[config.mk]
export PLATFORM = ihp-sg13g2
export DESIGN_NAME = adc_channel_sequencer
export DESIGN_NICKNAME = d
export VERILOG_FILES = /design/src/rtl/adc_channel_sequencer.sv
export SDC_FILE = /design/constraint.sdc
export NUM_CORES = 1
export LEC_CHECK = 0
export BUFFER_PORTS_ARGS = -buffer_cell sg13g2_buf_2
export CORE_MARGIN = 24
export CORE_UTILIZATION = 25
export DETAILED_ROUTE_END_ITERATION = 12
export PLACE_DENSITY = 0.49
export SETUP_SLACK_MARGIN = 0.4
export SLEW_MARGIN = 20
export SYNTH_ARGS = -nofsm -noshare
export SYNTH_HDL_FRONTEND = slang
export SYNTH_SLANG_ARGS = --single-unit
[constraint.sdc]
create_clock -name sys_clk -period 3 [get_ports sys_clk]
set_input_delay 0.15 -clock sys_clk [delete_from_list [all_inputs] [get_ports sys_clk]]
set_output_delay 0.15 -clock sys_clk [all_outputs]
set_load 0.1 [all_outputs]
[src/rtl/adc_channel_sequencer.sv]
// Round-robin command/response sequencer for the MAX10 modular ADC.
// Issues one conversion per enabled slot, banks each result and counts lost responses.
module adc_channel_sequencer #(
    parameter int NUM_CH  = 4,
    parameter int CH_BASE = 1,
    parameter int TIMEOUT = 1023
) (
    input  logic                     sys_clk,
    input  logic                     reset,
    input  logic                     enable,
    input  logic [NUM_CH-1:0]        ch_mask,
    output logic                     command_valid,
    output logic [4:0]               command_channel,
    output logic                     command_startofpacket,
    output logic                     command_endofpacket,
    input  logic                     command_ready,
    input  logic                     response_valid,
    input  logic [4:0]               response_channel,
    input  logic [11:0]              response_data,
    output logic                     result_valid,
    output logic [2:0]               result_slot,
    output logic [11:0]              result_data,
    output logic [12*NUM_CH-1:0]     ch_data,
    output logic                     timeout_pulse,
    output logic [7:0]               err_count,
    output logic                     busy
);

    localparam int SW = (NUM_CH > 1) ? $clog2(NUM_CH) : 1;
    localparam int TW = (TIMEOUT < 2) ? 1 : $clog2(TIMEOUT + 1);

    typedef enum logic [1:0] {IDLE, PICK, CMD, WAIT_RSP} state_e;

    state_e                 state_q, state_d;
    logic [SW-1:0]          last_slot_q, last_slot_d;
    logic [SW-1:0]          cur_slot_q, cur_slot_d;
    logic [TW-1:0]          timer_q, timer_d;
    logic                   cmd_valid_q, cmd_valid_d;
    logic [4:0]             cmd_channel_q, cmd_channel_d;
    logic                   result_valid_q, result_valid_d;
    logic [2:0]             result_slot_q, result_slot_d;
    logic [11:0]            result_data_q, result_data_d;
    logic [12*NUM_CH-1:0]   ch_data_q, ch_data_d;
    logic                   timeout_pulse_q, timeout_pulse_d;
    logic [7:0]             err_count_q, err_count_d;
    logic                   busy_q, busy_d;

    logic [SW-1:0]          pick_slot;
    logic                   pick_found;
    logic                   rsp_match;
    logic                   timer_hit;
    logic                   rsp_done;

    // First enabled slot strictly after last_slot, wrapping NUM_CH-1 -> 0.
    always_comb begin
        logic [SW-1:0] idx;
        // NOTE: every comb output gets a default first so no path leaves it unassigned (no latch).
        pick_slot  = '0;
        pick_found = 1'b0;
        idx        = '0;
        for (int k = 1; k <= NUM_CH; k++) begin
            idx = SW'((int'(last_slot_q) + k) % NUM_CH);
            if (!pick_found && ch_mask[idx]) begin
                pick_found = 1'b1;
                pick_slot  = idx;
            end
        end
    end

    assign rsp_match = response_valid && (response_channel == cmd_channel_q);
    assign timer_hit = (timer_q == TW'(TIMEOUT - 1));

    always_comb begin
        state_d         = state_q;
        last_slot_d     = last_slot_q;
        cur_slot_d      = cur_slot_q;
        timer_d         = timer_q;
        cmd_channel_d   = cmd_channel_q;
        result_valid_d  = 1'b0;
        result_slot_d   = result_slot_q;
        result_data_d   = result_data_q;
        ch_data_d       = ch_data_q;
        timeout_pulse_d = 1'b0;
        err_count_d     = err_count_q;
        rsp_done        = 1'b0;

        case (state_q)
            IDLE: begin
                if (enable && (|ch_mask)) state_d = PICK;
            end
            PICK: begin
                if (pick_found) begin
                    cur_slot_d    = pick_slot;
                    cmd_channel_d = 5'(CH_BASE) + 5'(pick_slot);
                    state_d       = CMD;
                end else begin
                    state_d = IDLE;
                end
            end
            CMD: begin
                // Held regardless of enable/ch_mask until the ADC takes it.
                if (command_ready) begin
                    timer_d     = '0;
                    last_slot_d = cur_slot_q;
                    state_d     = WAIT_RSP;
                end
            end
            WAIT_RSP: begin
                if (rsp_match) begin
                    for (int i = 0; i < NUM_CH; i++) begin
                        if (cur_slot_q == SW'(i)) ch_data_d[12*i +: 12] = response_data;
                    end
                    result_valid_d = 1'b1;
                    result_slot_d  = 3'(cur_slot_q);
                    result_data_d  = response_data;
                    rsp_done       = 1'b1;
                end else if (timer_hit) begin
                    timeout_pulse_d = 1'b1;
                    if (err_count_q != 8'hFF) err_count_d = err_count_q + 8'd1;
                    rsp_done = 1'b1;
                end else begin
                    timer_d = timer_q + TW'(1);
                end
                if (rsp_done) state_d = (enable && (|ch_mask)) ? PICK : IDLE;
            end
            default: state_d = IDLE;
        endcase

        cmd_valid_d = (state_d == CMD);
        busy_d      = (state_d != IDLE);
    end

    always_ff @(posedge sys_clk) begin
        // NOTE: state updates use non-blocking assignment so every flop samples pre-edge values.
        if (reset) begin
            state_q         <= IDLE;
            last_slot_q     <= SW'(NUM_CH - 1);
            cur_slot_q      <= '0;
            timer_q         <= '0;
            cmd_valid_q     <= 1'b0;
            cmd_channel_q   <= '0;
            result_valid_q  <= 1'b0;
            result_slot_q   <= '0;
            result_data_q   <= '0;
            // NOTE: the result bank is reset because downstream display logic reads it before the first conversion.
            ch_data_q       <= '0;
            timeout_pulse_q <= 1'b0;
            err_count_q     <= '0;
            busy_q          <= 1'b0;
        end else begin
            state_q         <= state_d;
            last_slot_q     <= last_slot_d;
            cur_slot_q      <= cur_slot_d;
            timer_q         <= timer_d;
            cmd_valid_q     <= cmd_valid_d;
            cmd_channel_q   <= cmd_channel_d;
            result_valid_q  <= result_valid_d;
            result_slot_q   <= result_slot_d;
            result_data_q   <= result_data_d;
            ch_data_q       <= ch_data_d;
            timeout_pulse_q <= timeout_pulse_d;
            err_count_q     <= err_count_d;
            busy_q          <= busy_d;
        end
    end

    assign command_valid         = cmd_valid_q;
    assign command_channel       = cmd_channel_q;
    assign command_startofpacket = cmd_valid_q;
    assign command_endofpacket   = cmd_valid_q;
    assign result_valid          = result_valid_q;
    assign result_slot           = result_slot_q;
    assign result_data           = result_data_q;
    assign ch_data               = ch_data_q;
    assign timeout_pulse         = timeout_pulse_q;
    assign err_count             = err_count_q;
    assign busy                  = busy_q;

endmodule

# Yosys cells after proc, flatten, opt, wreduce, memory -nomap -nowiden

Cells that the tools add are included.

Input bits: 26
Flip-flop bits (word level): 95

Mux-type cells: 30
Add/sub/neg operators: 7
Bitwise operators: 2
Reductions and logical operators: 24
Equal/unequal tests: 13
$lt $le $gt $ge: 4

Operators by type and width:

| kind                  | count |
|---|---|
| $mux 10               | 3 |
| $pmux 10 s2           | 1 |
| $mux 2                | 8 |
| $mux 1                | 13 |
| $lt 2x3->1 const B    | 4 |
| $reduce_and 3->1      | 4 |
| $add 10x1->10 const B | 1 |
| $eq 10x10->1 const B  | 1 |
| $eq 2x2->1 const B    | 5 |
| $add 8x1->8 const B   | 1 |
| $bmux 1 s2            | 4 |
| $ne 8x8->1 const B    | 1 |
| $pmux 2 s4            | 1 |
| $reduce_and 4->1      | 2 |
| $ne 2x2->1 const B    | 3 |
| $reduce_and 2->1      | 3 |
| $eq 5x5->1            | 1 |
| $logic_and 1x1->1     | 5 |
| $add 2x1->2 const B   | 2 |
| $add 2x2->2 const B   | 2 |
| $eq 2x1->1 const B    | 2 |
| $logic_not 2->1       | 2 |
| $reduce_bool 2->1     | 2 |
| $reduce_or 4->1       | 1 |
| 5 further kinds       | 8 |

# Logic depth before layout (Yosys ltp)

Gate-level depths: netlist of the first run.

Word-level depth: 16
Mapped depth: 8

# Worst setup path after synthesis of the first run

OpenSTA, ideal clock, no wires.

Path kind: register -> register
Start: register cmd_channel_q[1], in the netlist command_channel[1]
End: register ch_data_q[38], in the netlist ch_data[38]
Data arrival time: 1573 ps
Setup time: 124 ps
Setup slack: 1302 ps
Cell stages (with the launch flop): 9
Cells stage by stage: dfrbpq_1 xor2_1 nor4_2 and4_1 buf_8 nand3_1 buf_4 mux2_1 nor2b_1

Word-level cells in the longest chain between the ends: 3

RTL lines:

| what                       | RTL line | source |
|---|---|---|
| start, declared            | 39       | `logic [4:0] cmd_channel_q, cmd_channel_d;` |
| start signal, assigned     | 156      | `cmd_channel_q <= cmd_channel_d;` |
| $eq 5x5->1                 | 70       | `assign rsp_match = response_valid && (response_channel == cmd_channel_q);` |
| $logic_and 1x1->1          | 70       |  |
| $reduce_and 3->1 (no line) | n/a      |  |
| end signal, assigned       | 160      | `ch_data_q <= ch_data_d;` |
| end, declared              | 43       | `logic [12*NUM_CH-1:0] ch_data_q, ch_data_d;` |

No other way between the ends.
A chain may end at the register's enable or synchronous reset.

# Worst setup path after layout of the first run

Start: register cmd_channel_q[1], in the netlist command_channel[1]
End: register ch_data_q[14], in the netlist ch_data[14]

Same word-level chain as after synthesis.

==> impl_metrics.tcl, run 1 <==
set metrics [dict create \
    outcome "finished, violations left" \
    violations "fanout limit" \
    nNetsFinal 706 \
    yosysUniqueCellTypes 32 \
    crit_path_end_kind "flip-flop" \
    drive_gt1_share_pct 18.06 \
    clock_latency_ns 0.30 \
    worstSetupPathDepth 7 \
    yosys_warnings 1 \
    rsz0062_at_grt "no" \
    portBuffers 104 \
    ant_nets 0 \
    path_delay_family "simple AND/OR/NAND/NOR gates" \
    timing.reg2reg.setup_slack_ns 1.21 \
    die_y_microns 226.5 \
    root_buffer "buf_8" \
    dp_hpwl_microns 15050 \
    setup_viol_count_final 0 \
    first_iter_violations 101 \
    hold_violations 0 \
    yosysSeqAreaShare_pct 57.19 \
    drc 0 \
    die_w_microns 226.5 \
    fin_skew_ns 0.003862 \
    drt-total-wl_microns 18550 \
    taps 0 \
    whs_path_depth 2 \
    antenna_found_initial 0 \
    grt_pass1_wl_microns 27990 \
    path_cells "xor2_1 > nor4_2 > nand4_1 > nor3_1 > buf_1 > nand2_1 > a21oi_1" \
    routabilityCongestion 0.5296 \
    cts_hold_buf 0 \
    cp_max_fo 8 \
    arrival_ns 1.96 \
    syn_avg_cell_area_sq_um 17.10 \
    slew_violations 0 \
    grt_overflow 0 \
    grt_max_degree 17 \
    final_area_sq_um 10310 \
    period_share_pct 59.80 \
    drtPass1Iterations 4 \
    design.portCount 108 \
    grt_use_metal4_pct 0 \
    r2r_cells 7 \
    clockBufferDepth 2 \
    h-tree-depth 4 \
    cts_buffers 17 \
    cp_slowest_stage_delay_ns 0.38 \
    synth_ff_type "dfrbpq_1" \
    path_class "reg2reg" \
    netlist_area_sq_um 7967 \
    ys_seq_elements 93 \
    first_global_vias 3830 \
    required_ns 3.17 \
    slowest_stage "nor3_1" \
    gr-max-usage-layer "Metal2" \
    drv_fanout 1 \
    via_per_inst 5.210 \
    wl_per_cell_microns 27.24 \
    start_kind "flip-flop" \
    worst_slew_pin_slew_ns 0.3567 \
    min_path_type "in2reg" \
    use_metal3_pct 7.636 \
    core_area_sq_um 30960 \
    timing.setup.tns_ns 0 \
    initial_core_util_pct 25.73 \
    core.rowCount 46 \
    r2r-end "ch_data[14]$_SDFFE_PP0P_" \
    use_metal2_pct 12.78 \
    worstHoldEndpoint "timer_q[0]$_SDFFE_PP0P_" \
    clkSinkCount 93 \
    max_freq_ghz 0.5574 \
    crit_buf_inv 1 \
    routed-via-count 3548 \
    irDropWorstVdd_mv 3.361 \
    clk_pin_slew_ns 0.03 \
    grt_use_total_pct 4.966 \
    netlist_instances 466 \
    powerDensity_nw_per_um2 295.1 \
    maxSlewHeadroom_pct 85.77 \
    cts_resized 0 \
    cts_tree "built" \
    dieArea_sq_um 51310 \
    post_dp_cell_area_sq_um 9546 \
    diodes 0 \
    fin_crit_ns 1.794 \
    area_growth_pct 29.42 \
    drv_cap 0 \
    p_leak_nw 1331 \
    cts_setup_buffers 0 \
    r2r_start "command_channel[1]$_SDFFE_PP0P_" \
    hp-start "reset" \
]
[cells in the mapped netlist (4+ instances only)]
cell	n	area share (%)
nor2b_1	17	1.9
nor2_1	27	2.5
a21oi_1	63	7.2
nand3_1	10	1.1
o21ai_1	6	0.68
nand4_1	5	0.68
dfrbpq_1	93	57
and2_1	8	0.91
nand2_1	104	9.5
nand2b_1	21	2.4
inv_1	8	0.55
a21o_1	5	0.80
mux2_1	19	4.3
buf_1	29	2.6
xnor2_1	6	1.1
nand3b_1	4	0.64
nor3_1	15	1.7
[per-layer routing]
metal	up-vias	wire length [microns]
Metal2	1574	10360
Metal4	0	108
Metal5	-	0
Metal3	25	8084
Metal1	1949	-
[registers in the layout (all words and copies together) (netlist names)]
name                 cells
ch_data                 48
result_data             12
timer_q                 10
err_count                8
command_channel          3
cur_slot_q               2
last_slot_q              2
result_slot              2
state_q                  2
busy                     1
command_endofpacket      1
result_valid             1
timeout_pulse            1
[per-stage QoR]
step	power, W	util [%]	hold WS (ns)	setup WS, ns	cells
finish	0.003042	33.30	0.02157	1.206	681
global route	0.003133	33.30	0.01456	0.9406	681
CTS	0.003068	33.30	0.001425	1.134	681
detailed placement	0.001869	30.83	0.2910	1.133	661
global placement	0.001868	30.83	0.2866	1.183	661
floorplan	0.001820	-	0.2558	1.302	560
[kinds of logic (layout without fill, tap and decap cells)]
group	count (synthesis)	count (layout)	share of synthesized area [%]
other	2	96	0.1822
AO/OA/AOI/OAI	75	75	8.790
multiplexers	19	19	4.327
AND/OR/NAND/NOR	228	228	24.09
XOR/XNOR	9	9	1.640
buffers and inverters	40	161	3.780
flip-flops	93	93	57.19
[power breakdown]
| part | internal, W | switching, W |
|---|---|---|
| Sequential | 0.00169 | 0.00000770 |
| Combinational | 0.0000395 | 0.000113 |
| Clock | 0.000801 | 0.000386 |
[worst reg2reg max path: stages, from the launching register on]
cell and delay (ns):
dfrbpq_1 0.19, xor2_1 0.11, nor4_2 0.21, nand4_1 0.34
nor3_1 0.38, buf_1 0.26, nand2_1 0.10, a21oi_1 0.07
[cell type report]
type	count	area, sq um
Sequential cell	93	4556
Clock buffer	17	749.3
Timing Repair Buffer	133	1154
Tie cell	96	696.7
Inverter	8	43.55
Multi-Input combinational cell	331	3095
Fill cell	2051	20650
Clock inverter	3	16.33
[cell usage in the layout, fill, tap and decap left out, types with 16 or more instances in the layout]
cell | netlist | routed
nand2_1 | 104 | 104
a21oi_1 | 63 | 63
buf_1 | 29 | 29
buf_16 | 0 | 16
nand2b_1 | 21 | 21
dfrbpq_1 | 93 | 93
mux2_1 | 19 | 19
nor2_1 | 27 | 27
buf_2 | 1 | 104
tiehi | 1 | 93
nor2b_1 | 17 | 17
[how the worst max path moves through the flow]
stage / start / end / slack (ns)
2_1_floorplan: command_channel[1]$_SDFFE_PP0P_ / ch_data[38]$_SDFFE_PP0P_ / 1.30
3_3_place_gp: response_channel[1] / ch_data[17]$_SDFFE_PP0P_ / 1.18
3_5_place_dp: response_channel[1] / ch_data[14]$_SDFFE_PP0P_ / 1.13
4_1_cts: command_channel[1]$_SDFFE_PP0P_ / ch_data[14]$_SDFFE_PP0P_ / 1.13
5_1_grt: command_channel[1]$_SDFFE_PP0P_ / ch_data[14]$_SDFFE_PP0P_ / 0.94
6_report: command_channel[1]$_SDFFE_PP0P_ / ch_data[14]$_SDFFE_PP0P_ / 1.21
No activity file was read; power rests on OpenSTA's default activity.
==> run 2: changes to the inputs <==
==> constraint.sdc (replaced) <==
create_clock -name sys_clk -period 1.9 [get_ports sys_clk]
set_input_delay 0.095 -clock sys_clk [delete_from_list [all_inputs] [get_ports sys_clk]]
set_output_delay 0.095 -clock sys_clk [all_outputs]
set_load 0.1 [all_outputs]
==> impl_metrics.tcl, run 2 (synthesis gave the netlist of run 1 again) <==
set metrics [dict create \
    outcome "finished, violations left" \
    violations "fanout limit" \
    hp-start "response_data[9]" \
    drt-total-wl_microns 19000 \
    p_comb_share_pct 5.1 \
    grt_use_total_pct 4.983 \
    routabilityCongestion 0.5275 \
    taps 0 \
    drv_fanout 1 \
    final_cell_mix "buf_2, nand2_1, tiehi" \
    ant_nets 0 \
    first_iter_violations 109 \
    core_area_sq_um 30960 \
    clkSinkCount 93 \
    drtPass1Iterations 6 \
    design.portCount 108 \
    crit_path_end_kind "flip-flop" \
    whs_path_depth 3 \
    initial_core_util_pct 25.73 \
    fin_crit_ns 1.459 \
    diodes 0 \
    fin_skew_ns 0.005426 \
    routed-via-count 3705 \
    setup_viol_count_final 0 \
    drc 0 \
    h-tree-depth 4 \
    core.rowCount 46 \
    grt_max_degree 17 \
    antenna_found_initial 0 \
    r2r-end "ch_data[41]$_SDFFE_PP0P_" \
    root_buffer "buf_8" \
    portBuffers 104 \
    period_share_pct 76.80 \
    p_int_w 0.004078 \
    switchingPower_w 0.0008147 \
    dp_hpwl_microns 15190 \
    clockBufferDepth 2 \
    post-place-ws_ns 0.2669 \
    min_path_type "in2reg" \
    r2r_cells 8 \
    via_per_inst 5.175 \
    rsz0062_at_grt "yes" \
    grt_pass1_wl_microns 28050 \
    multi_input_area_sq_um 3135 \
    die_y_microns 226.5 \
    cts_buffers 17 \
    p_leak_nw 1308 \
    die_w_microns 226.5 \
    cts_tree "built" \
    drv_cap 0 \
    swShare_pct 16.65 \
    grt_overflow 0 \
    clock_latency_ns 0.30 \
    worstHoldEndpoint "ch_data[33]$_SDFFE_PP0P_" \
    wl_per_cell_microns 26.53 \
    seq_power_share_pct 54.9 \
    timing.setup.tns_ns 0 \
    maxSlewHeadroom_pct 87.45 \
    hold_violations 0 \
    required_ns 2.07 \
    regArea_sq_um 4561 \
    drive_gt1_share_pct 21.37 \
    clk_pin_slew_ns 0.03 \
    fillers 2053 \
    first_global_vias 3899 \
    irDropWorstVdd_mv 15.78 \
    cp_max_fo 8 \
    timing.reg2reg.setup_slack_ns 0.44 \
    final_common_cell "buf_2" \
    path_class "reg2reg" \
    slew_violations 0 \
    setup_ws_ns 0.4409 \
    powerDensity_nw_per_um2 456.4 \
    r2r_start "command_channel[1]$_SDFFE_PP0P_" \
    final_core_util_pct 34.63 \
    nNetsFinal 729 \
    max_freq_ghz 0.6853 \
    final_area_sq_um 10720 \
    post_dp_cell_area_sq_um 9582 \
    arrival_ns 1.63 \
    worst_slew_pin_slew_ns 0.3146 \
    largest_register_ffs 48 \
    start_kind "flip-flop" \
    area_growth_pct 34.59 \
    p_clk_share_pct 40.0 \
    power_w 0.004894 \
    dieArea_sq_um 51310 \
]
## run 2: cell types whose count changed in the layout (fill, tap and decap cells not counted), moves of 3 or more
cell,change
buf_1,+15
a21oi_1,-3
buf_8,+3
buf_2,+12
dlygate4sd3_1,+3
a21oi_2,+3
dfrbpq_2,+3
dfrbpq_1,-3
## run 2: routing by layer
| metal | vias up | track usage (%) | wire (microns) | share of wire (%) |
|---|---|---|---|---|
| Metal4 | 0 | 0 | 335 | 1.8 |
| Metal1 | 2013 | - | - | - |
| Metal2 | 1646 | 12.66 | 10610 | 56 |
| Metal3 | 46 | 7.790 | 8052 | 42 |
| Metal5 | - | 0 | 0 | 0 |
## run 2: worst max-delay path: stages (launching register included)
cell and delay (ns):
dfrbpq_2 0.19, xor2_1 0.10, nor4_2 0.22, and4_2 0.27
nand3_1 0.11, buf_2 0.12, buf_8 0.09, mux2_1 0.13
nor2b_1 0.10
## run 2: stage by stage
| stage | hold slack [ns] | instances |
|---|---|---|
| 5_1_grt | 0.004608 | 716 |
| 3_3_place_gp | 0.2861 | 665 |
| 3_5_place_dp | 0.2908 | 665 |
| 2_1_floorplan | 0.2008 | 560 |
| 4_1_cts | 0.0001859 | 704 |
| 6_report | 0.01891 | 716 |
## run 2: power groups by stage
stage | clock network [W] | logic, W | registers, W
after floorplan | 0 | 0.000136 | 0.00274
after global placement | 0 | 0.000238 | 0.00271
after detailed placement | 0 | 0.000240 | 0.00271
after CTS | 0.00201 | 0.000244 | 0.00269
after global routing | 0.00208 | 0.000273 | 0.00269
final | 0.00196 | 0.000247 | 0.00269
## run 2: area by class of cell
class	count	area share, %
flip-flops and latches	93	42.54
clock buffers	29	7.800
clock inverters	3	0.1523
tie cells	96	6.497
multi-input cells	331	29.24
repair buffers	156	13.37
inverters	8	0.4061
## run 2: worst max-delay path by stage
stage                                     from                       end  slack, ns  cells after the start
2_1_floorplan  command_channel[1]$_SDFFE_PP0P_  ch_data[38]$_SDFFE_PP0P_       0.38                      8
4_1_cts        command_channel[1]$_SDFFE_PP0P_  ch_data[41]$_SDFFE_PP0P_       0.40                      7
3_3_place_gp   command_channel[1]$_SDFFE_PP0P_   ch_data[3]$_SDFFE_PP0P_       0.31                      7
3_5_place_dp   command_channel[1]$_SDFFE_PP0P_  ch_data[41]$_SDFFE_PP0P_       0.27                      7
6_report       command_channel[1]$_SDFFE_PP0P_  ch_data[41]$_SDFFE_PP0P_       0.44                      8
5_1_grt        command_channel[1]$_SDFFE_PP0P_  ch_data[41]$_SDFFE_PP0P_       0.34                      8
## run 2: repair_timing
item	CTS	global route
gates resized for setup	4	23
pin swaps	1	8
setup buffers	4	12
endpoints found under the setup margin	35	55
hold buffers	3	0
gates cloned	0	0
hold endpoints to repair	5	0
==> run 3: changes to the inputs <==
==> constraint.sdc (replaced) <==
create_clock -name sys_clk -period 1.5 [get_ports sys_clk]
set_input_delay 0.075 -clock sys_clk [delete_from_list [all_inputs] [get_ports sys_clk]]
set_output_delay 0.075 -clock sys_clk [all_outputs]
set_load 0.1 [all_outputs]
==> impl_metrics.tcl, run 3 (synthesis gave the netlist of run 1 again) <==
set metrics [dict create \
    initial_core_util_pct 25.73 \
    p_clk_share_pct 40.1 \
    hold_violations 0 \
    slowest_stage "dfrbpq_2" \
    r2r_cells 9 \
    crit_buf_inv 3 \
    path_cells "xor2_1 > nor4_2 > nand4_1 > buf_2 > nor3_2 > buf_2 > buf_8 > nand2b_1 > a21oi_2" \
    die_y_microns 226.5 \
    grt_max_degree 17 \
    cts_tree "built" \
    max_freq_ghz 0.7420 \
    root_buffer "buf_8" \
    crit_path_end_kind "flip-flop" \
    final_cell_mix "buf_2, tiehi, dfrbpq_1" \
    cpMostUsedCell "buf_2" \
    core_area_sq_um 30960 \
    critPathLaunch "command_channel[1]$_SDFFE_PP0P_" \
    fin_crit_ns 1.348 \
    cp-endpoint "ch_data[9]$_SDFFE_PP0P_" \
    dieArea_sq_um 51310 \
    required_ns 1.68 \
    violations "fanout limit" \
    cts_buffers 17 \
    wl_per_cell_microns 27.18 \
    via_per_inst 5.233 \
    timing.setup.tns_ns 0 \
    outcome "finished, violations left" \
    fin_cells 747 \
    design.portCount 108 \
    area_growth_pct 45.16 \
    taps 0 \
    antenna_found_initial 0 \
    worst_slew_pin_slew_ns 0.3114 \
    arrival_ns 1.53 \
    switchingPower_w 0.001095 \
    grt_overflow 0 \
    irDropWorstVdd_mv 9.359 \
    swShare_pct 17.40 \
    period_share_pct 89.85 \
    final_common_cell "buf_2" \
    p_leak_nw 1270 \
    cp_max_fo 8 \
    portBuffers 104 \
    holdWs_ns 0.01639 \
    post-place-ws_ns 0.009717 \
    h-tree-depth 4 \
    drt-total-wl_microns 20300 \
    largest_register_ffs 48 \
    drv_cap 0 \
    p_int_w 0.005197 \
    powerDensity_nw_per_um2 544.1 \
    first_iter_violations 162 \
    grt_use_total_pct 5.262 \
    post_dp_cell_area_sq_um 9798 \
    dp_hpwl_microns 15640 \
    place_inst 676 \
    clock_latency_ns 0.30 \
    drtPass1Iterations 4 \
    p_comb_share_pct 5.7 \
    worstSetupPathDepth 9 \
    diodes 0 \
    drive_gt1_share_pct 31.99 \
    r2r_start "command_channel[1]$_SDFFE_PP0P_" \
    timing.reg2reg.setup_slack_ns 0.15 \
    r2r-end "ch_data[9]$_SDFFE_PP0P_" \
    setup_ws_ns 0.1522 \
    drv_fanout 1 \
    clkSinkCount 93 \
    cp_slowest_stage_delay_ns 0.19 \
    min_path_type "in2reg" \
    maxSlewHeadroom_pct 87.58 \
    first_global_vias 4108 \
    drc 0 \
    fin_skew_ns 0.004332 \
    clk_pin_slew_ns 0.03 \
    seq_power_share_pct 54.2 \
    slew_violations 0 \
    start_kind "flip-flop" \
    final_area_sq_um 11570 \
    grt_pass1_wl_microns 29780 \
    path_delay_family "simple AND/OR/NAND/NOR gates" \
    setup_viol_count_final 0 \
    routed-via-count 3909 \
    path_class "reg2reg" \
    routabilityCongestion 0.5266 \
    rsz0062_at_grt "yes" \
    core.rowCount 46 \
    clockBufferDepth 2 \
    ant_nets 0 \
    die_w_microns 226.5 \
    nNetsFinal 760 \
]
-- run 3: cell count changes in the layout (fill, tap and decap cells not counted), moves of 6 or more --
cell / delta
dfrbpq_1: -10
buf_8: +8
nand2_1: -27
nand2_2: +27
a21oi_2: +12
nor3_1: -8
nor3_2: +8
buf_1: +6
a21oi_1: -12
dfrbpq_2: +10
dlygate4sd3_1: +9
-- run 3: layout make-up --
| class | count | area (sq um) |
|---|---|---|
| clock buffers | 29 | 836.4 |
| clock inverters | 3 | 16.33 |
| fillers | 2012 | 19400 |
| inverters | 8 | 43.55 |
| multi-input cells | 331 | 3418 |
| flip-flops and latches | 93 | 4580 |
| tie cells | 96 | 696.7 |
| repair buffers | 187 | 1974 |
-- run 3: repair_timing --
| item | CTS | global route |
|---|---|---|
| endpoints found under the hold margin | 31 | 0 |
| hold buffers | 12 | 0 |
| gates resized for setup | 59 | 35 |
| setup endpoints to repair | 86 | 89 |
| pin swaps | 29 | 22 |
| setup buffers | 19 | 8 |
-- run 3: worst min-delay path by stage --
| stage | cells after the start | end | startpoint | slack [ns] |
|---|---|---|---|---|
| detailed placement | 2 | state_q[0]$_SDFF_PP0_ | reset | 0.29 |
| global placement | 2 | state_q[0]$_SDFF_PP0_ | reset | 0.28 |
| finish | 3 | ch_data[33]$_SDFFE_PP0P_ | response_data[9] | 0.02 |
| global route | 3 | ch_data[33]$_SDFFE_PP0P_ | response_data[9] | 0.001 |
| CTS | 3 | ch_data[33]$_SDFFE_PP0P_ | response_data[9] | 0.0006 |
| floorplan | 2 | ch_data[25]$_SDFFE_PP0P_ | response_data[1] | 0.18 |
-- run 3: power groups by stage --
| stage | Combinational (W) | Clock, W | Sequential [W] |
|---|---|---|---|
| 2_1_floorplan | 0.000175 | 0 | 0.00347 |
| 3_5_place_dp | 0.000306 | 0 | 0.00344 |
| 4_1_cts | 0.000344 | 0.00256 | 0.00341 |
| 6_report | 0.000360 | 0.00252 | 0.00341 |
| 5_1_grt | 0.000392 | 0.00267 | 0.00341 |
| 3_3_place_gp | 0.000305 | 0 | 0.00344 |
-- run 3: worst reg2reg max path, stage by stage, from the launching register on --
cell	delay, ns
dfrbpq_2	0.19
xor2_1	0.10
nor4_2	0.16
nand4_1	0.14
buf_2	0.12
nor3_2	0.15
buf_2	0.15
buf_8	0.10
nand2b_1	0.08
a21oi_2	0.05
-- run 3: stage by stage --
step | util [%] | power [W]
2_1_floorplan | - | 0.003646
3_3_place_gp | 31.64 | 0.003745
3_5_place_dp | 31.64 | 0.003747
4_1_cts | 36.60 | 0.006315
5_1_grt | 37.35 | 0.006473
6_report | 37.35 | 0.006293
-- run 3: per-layer routing --
metal / vias up / GRT usage (%) / wire (microns)
Metal1: 2075 / - / -
Metal3: 48 / 8.924 / 9162
Metal4: 2 / 0 / 148
Metal2: 1784 / 12.48 / 10970
Metal5: - / 0 / 21
